File: src/rtl/jump_base_responder.sv
// Register-file-side responder for register-based jumps: waits until the base register is not busy, then returns its value.
// Optional macro JB_WB_BYPASS_EN takes the base straight from a matching writeback while the register is still busy.
module jump_base_responder #(
  parameter  int unsigned DATA_W     = 16,
  parameter  int unsigned NUM_REGS   = 16,
  parameter  int unsigned WAIT_CNT_W = 8,
  localparam int unsigned IDX_W      = $clog2(NUM_REGS)
) (
  input  logic                  clk,
  input  logic                  rst,
  input  logic                  has_mispredict,
  input  logic                  jmp_req_valid,
  input  logic [IDX_W-1:0]      jmp_req_rs,
  output logic                  jmp_req_ready,
  output logic [IDX_W-1:0]      rf_rd_addr,
  input  logic [DATA_W-1:0]     rf_rd_data,
  input  logic [NUM_REGS-1:0]   reg_busy,
  input  logic                  wb_valid,
  input  logic [IDX_W-1:0]      wb_addr,
  input  logic [DATA_W-1:0]     wb_data,
  output logic [DATA_W-1:0]     jump_base_from_rf_0,
  output logic                  jump_base_rdy_from_rf_0,
  output logic [WAIT_CNT_W-1:0] last_wait_cycles
);

  typedef enum logic [1:0] {
    ST_IDLE,
    ST_WAIT,
    ST_RESP
  } state_e;

  state_e                state_q, state_d;
  logic [IDX_W-1:0]      rs_q, rs_d;
  logic [DATA_W-1:0]     base_q, base_d;
  logic [WAIT_CNT_W-1:0] wait_cnt_q, wait_cnt_d;
  logic [WAIT_CNT_W-1:0] last_wait_q, last_wait_d;

  logic busy_hit;
  logic bypass_hit;

  // Register 0 is hard-wired to zero and therefore never busy.
  assign busy_hit = reg_busy[rs_q] && (rs_q != '0);

`ifdef JB_WB_BYPASS_EN
  assign bypass_hit = busy_hit && wb_valid && (wb_addr == rs_q);
`else
  logic unused_wb;
  assign unused_wb  = ^{wb_valid, wb_addr, wb_data};
  assign bypass_hit = 1'b0;
`endif

  always_comb begin
    state_d     = state_q;
    rs_d        = rs_q;
    base_d      = base_q;
    wait_cnt_d  = wait_cnt_q;
    last_wait_d = last_wait_q;

    case (state_q)
      ST_IDLE: begin
        if (jmp_req_valid) begin
          rs_d       = jmp_req_rs;
          wait_cnt_d = '0;
          state_d    = ST_WAIT;
        end
      end
      ST_WAIT: begin
        if (bypass_hit) begin
          base_d  = wb_data;
          state_d = ST_RESP;
        end else if (!busy_hit) begin
          base_d  = (rs_q == '0) ? '0 : rf_rd_data;
          state_d = ST_RESP;
        end else if (wait_cnt_q != '1) begin
          wait_cnt_d = wait_cnt_q + WAIT_CNT_W'(1);
        end
      end
      ST_RESP: begin
        last_wait_d = wait_cnt_q;
        state_d     = ST_IDLE;
      end
      default: state_d = ST_IDLE;
    endcase

    // Flush wins over everything: drop any pending or newly presented request.
    if (has_mispredict) begin
      state_d     = ST_IDLE;
      rs_d        = rs_q;
      base_d      = base_q;
      wait_cnt_d  = '0;
      last_wait_d = last_wait_q;
    end
  end

  always_ff @(posedge clk) begin
    if (rst) begin
      state_q     <= ST_IDLE;
      rs_q        <= '0;
      base_q      <= '0;
      wait_cnt_q  <= '0;
      last_wait_q <= '0;
    end else begin
      state_q     <= state_d;
      rs_q        <= rs_d;
      base_q      <= base_d;
      wait_cnt_q  <= wait_cnt_d;
      last_wait_q <= last_wait_d;
    end
  end

  assign jmp_req_ready           = (state_q == ST_IDLE);
  assign jump_base_rdy_from_rf_0 = (state_q == ST_RESP) && !has_mispredict;
  assign jump_base_from_rf_0     = base_q;
  assign rf_rd_addr              = rs_q;
  assign last_wait_cycles        = last_wait_q;

endmodule

File: config.mk
export PLATFORM = ihp-sg13g2
export DESIGN_NAME = jump_base_responder
export DESIGN_NICKNAME = d
export VERILOG_FILES = /design/src/rtl/jump_base_responder.sv
export SDC_FILE = /design/constraint.sdc
export NUM_CORES = 1
export LEC_CHECK = 0
export BUFFER_PORTS_ARGS = -buffer_cell sg13g2_buf_4
export CAP_MARGIN = 20
export CORE_MARGIN = 20
export CORE_UTILIZATION = 55
export CTS_BUF_LIST = sg13g2_buf_8
export CTS_CLUSTER_SIZE = 8
export DETAILED_ROUTE_END_ITERATION = 16
export PLACE_DENSITY_LB_ADDON = 0.2
export SLEW_MARGIN = 20
export SYNTH_ARGS = -nofsm -noshare
export SYNTH_HDL_FRONTEND = slang
export SYNTH_SLANG_ARGS = --single-unit
File: constraint.sdc
create_clock -name clk -period 2.7 [get_ports clk]
set_input_delay 0.27 -clock clk [delete_from_list [all_inputs] [get_ports clk]]
set_output_delay 0.27 -clock clk [all_outputs]
set_load 0.03 [all_outputs]
Yosys cells after proc, flatten, opt, wreduce, memory -nomap -nowiden:

Index checks and enable logic that the tools add are counted.

* $add $sub $neg: 1
* $mul: 0
* div/mod/pow operators: 0
* order comparisons: 1
* equality and inequality tests: 7
* shift operators: 0
* muxes and demuxes: 10
* bitwise gates (word level): 2
* reductions and logical operators: 13

Operator list (count)
* $mux W8: 3
* $mux W16: 1
* $pmux W8 S2: 1
* $add A8 B1 Y8 const B: 1
* $ne A2 B2 Y1 const B: 4
* $ne A8 B8 Y1 const B: 1
* $reduce_and A3 Y1: 2
* $lt A4 B5 Y1 const B: 1
* $bmux W1 S4: 1
* $logic_not A4 Y1: 1
* $mux W2: 2
* $pmux W2 S2: 1
* $reduce_and A2 Y1: 2
* $reduce_and A4 Y1: 1
* $reduce_bool A4 Y1: 1
* $eq A2 B1 Y1 const B: 1
* $eq A2 B2 Y1 const B: 1
* $logic_and A1 B1 Y1: 2
* $logic_not A2 Y1: 1
* $not A1 Y1: 2
* $reduce_bool A2 Y1: 1
* $reduce_or A2 Y1: 1
* $logic_not A1 Y1: 1
* $mux W1: 1

* bits in registers: 38
* latch bits: 0
* bits in writable memories: 0
* memory bits (read-only): 0
* input bits: 61
* output and inout port bits: 30
* word-level logic and storage cells: 39
* memories kept: 0

Longest topological paths before layout:

* depth in word-level cells: 5
* mapped depth: 7
* mapped depth without buffers: 5

Worst setup path after synthesis:

OpenSTA, ideal clock, no wires.

* kind: flip-flop to flip-flop
* from: register rs_q[3] (netlist: rf_rd_addr[3])
* to: register base_q[10] (netlist: jump_base_from_rf_0[10])
* library setup time: 0.122 ns
* arrival: 1.466 ns
* required time: 2.578 ns
* path slack: 1.112 ns
* cell stages (with the launch flop): 8
* buffers on the path: 2
* clock period less this slack: 1.588 ns
* path through: dfrbpq_1 -> buf_16 -> mux2_1 -> mux4_1 -> mux2_2 -> nor3_2 -> buf_8 -> mux2_1

* cells in the longest elaborated chain, start to end: 5
* elaborated cells between the ends (all ways): 8
* those cells by class: 3 x mux; 1 x bitwise; 4 x reduce/logical

RTL lines
* start: declaration: line 33 `logic [IDX_W-1:0] rs_q, rs_d;`
* start signal: assignment: line 104 `rs_q <= rs_d;`
* $bmux W1 S4: line 42 `assign busy_hit = reg_busy[rs_q] && (rs_q != '0);`
* $mux W1 (not written as such): line 42
* $logic_and A1 B1 Y1: line 42
* $not A1 Y1 (no line)
* $reduce_and A3 Y1 (no line)
* end signal: assignment: line 105 `base_q <= base_d;`
* end: declaration: line 34 `logic [DATA_W-1:0] base_q, base_d;`

Parallel ways exist; a longest one is shown, timed or not. The select of a mux whose other input is x is not followed.
A chain may end at the register's enable or synchronous reset.

Worst setup path in the final report:

* from: register rs_q[3] (netlist: rf_rd_addr[3])
* to: register base_q[7] (netlist: jump_base_from_rf_0[7])

Same word-level chain as after synthesis.

==> results.yml <==
run_status:
  outcome: "complete, no violations"
sta:
  hold_violations: 0
  tightest_slew_ns: 0.445
  final-setup-viol-count: 0
  tns_ns: 0
  clock-skew-final_ns: 0.00134
  period_needed_ns: 1.77
  slew_headroom_pct: 82.2
  max_clock_freq_ghz: 0.564
  drv_fanout: 0
  timing.final.crit_share_pct: 65.6
  grt_setup_unrepaired: "false"
  final-max-slew-violation-count: 0
yosys:
  synthCells: 220
  synth_cell_type_count: 27
  seq_area_frac_synth_pct: 47.4
  yosysWarnings: 1
  ys.flop_type: "dfrbpq_1"
  syn_area_um2: 3930
  syn_avg_cell_area_um2: 17.8
  synth-seq-cells: 38
flow_run:
  maxCapViolations: 0
clock_tree:
  root_buffer: "buf_8"
  clock_sinks: 38
  clk_latency_ns: 0.17
  cts_setup_buffers: 0
  cts_resized: 0
  cts-htree-levels: 3
  ctsHoldBuffers: 0
  cts_buffer_depth: 2
  clk_pin_slew_ns: 0.03
  numCtsBuffers: 9
  cts_tree: "built"
die:
  die_y_um: 124
  coreArea_um2: 6670
  die_area_um2: 15500
  ios: 91
  nWellTaps: 0
  start_util_pct: 58.9
  rows: 21
  die_x_um: 124
worst_setup_path:
  start_kind: "register"
  startpoint: "rf_rd_addr[3]"
  worst_r2r_endpoint: "jump_base_from_rf_0[7]"
  reg2regPathDepth: 7
  crit_end: "jump_base_from_rf_0[7]"
  cp.required_ns: 2.75
  cp-end-kind: "register"
  path_class: "register to register"
  crit_path_max_fanout: 7
  r2r_start: "rf_rd_addr[3]"
  rrSetupSlack_ns: 0.93
  arrival_ns: 1.82
power:
  vdd_ir_drop_max_v: 0.00208
  p_leak_nw: 122
  powerDensity_nw_per_um2: 241
  power_mw: 1.28
drt:
  routedLengthmetal2_mm: 4.33
  vias: 1868
  ant_nets: 0
  dr.pass1.iters: 4
  route.detailed.drc: 0
  wl_metal4_um: 263
  dr.first_iter.drc_count: 126
  routedWlPerCell_um: 24.3
  dr_wl_metal3_mm: 3.59
  routed_via_density: 5.54
  wirelength_mm: 8.18
global_route:
  grt_pass1_wl_mm: 13.0
  grt_usage_pct: 7.66
  antenna_found_initial: 0
  first_global_vias: 1957
  grt_max_degree: 9
  grt-ovfl-total: 0
placed_design:
  gp_congestion: 0.564
  dpl.hpwl_mm: 6.46
  portBuffers: 68
final_layout:
  antenna_cells: 0
  drive_gt1_share_pct: 25.5
  synthToLayoutAreaGrowth_pct: 35.5
  nets: 398
  layout_commonest_cell: "buf_4"
  final_cell_mix: "buf_4, dfrbpq_1, tiehi"
worst_hold_path:
  hold_path_class: "input pin to register"
[how the worst min path moves through the flow]
stage / start / to / slack (ns) / depth (start not counted)
after floorplan: wait_cnt_q[7] / last_wait_cycles[7] / 0.27 / 2
after global placement: wait_cnt_q[7] / last_wait_cycles[7] / 0.29 / 2
after detailed placement: wait_cnt_q[7] / last_wait_cycles[7] / 0.29 / 2
after CTS: rst / rf_rd_addr[1] / 0.25 / 2
after global routing: rst / rf_rd_addr[1] / 0.26 / 2
final: rst / rf_rd_addr[1] / 0.26 / 2
[state kept, by name, summed over array words and instances, names as in the netlist]
register	flops
wait_cnt_q	8
rf_rd_addr	4
state_q	2
last_wait_cycles	8
jump_base_from_rf_0	16
[worst max-delay path: stages (launching register included)]
cell and delay (ns):
dfrbpq_1 0.23, buf_1 0.16, mux2_1 0.19, mux4_1 0.22, mux2_2 0.17, nor3_2 0.23
buf_1 0.25, mux2_1 0.21
[power breakdown]
part / switching [mW] / internal [mW]
registers: 0.00510 / 0.770
logic: 0.0507 / 0.0629
clock network: 0.147 / 0.246
total: 0.203 / 1.08
[per-stage QoR]
stage | cells | utilization, % | hold slack, ns | area (µm²) | setup slack [ns]
2_1_floorplan | 257 | - | 0.273 | 4190 | 1.11
3_3_place_gp | 326 | 76.4 | 0.287 | 5100 | 0.921
3_5_place_dp | 326 | 76.4 | 0.293 | 5100 | 0.914
4_1_cts | 337 | 79.8 | 0.250 | 5320 | 0.903
5_1_grt | 337 | 79.8 | 0.256 | 5320 | 0.793
6_report | 337 | 79.8 | 0.256 | 5320 | 0.928
[synthesized netlist by cell type (2+ instances only)]
cell type	instances	area, µm²
inv_1	5	27.2
and4_1	2	29.0
mux2_2	8	160
nor2_1	9	65.3
nand2_1	23	167
mux2_1	17	308
a221oi_1	3	43.5
nor4_1	2	21.8
dfrbpq_1	38	1860
nand3_1	4	36.3
or2_1	3	27.2
buf_16	2	90.7
o21ai_1	7	63.5
a21oi_1	14	127
and2_1	17	154
or4_1	6	87.1
nand2b_1	10	90.7
mux4_1	3	114
nor2b_1	21	191
buf_1	10	72.6
nand4_1	10	109
[kinds of logic (layout without fill, tap and decap cells)]
logic type      after synthesis  after routing  synth area share [%]
compound gates               25             25                  6.24
mux                          28             28                  14.8
buf+inv                      18             98                  5.45
other cells                   1             38                 0.185
flops                        38             38                  47.4
simple gates                110            110                  25.9
[routing by layer]
layer | vias to the layer above | share of wire (%) | GRT usage (%)
Metal5 | - | 0 | 0
Metal4 | 0 | 3.2 | 0
Metal3 | 53 | 44 | 11.3
Metal2 | 816 | 53 | 20.5
Metal1 | 999 | - | -
[layout make-up]
cell class / count / area, µm²
inverters: 5 / 27.2
repair buffers: 82 / 1090
clock buffers: 9 / 212
flip-flops and latches: 38 / 1860
clock inverters: 2 / 10.9
tie cells: 38 / 276
multi-input cells: 163 / 1840
fillers: 295 / 1350
No activity file was read; power rests on OpenSTA's default activity.
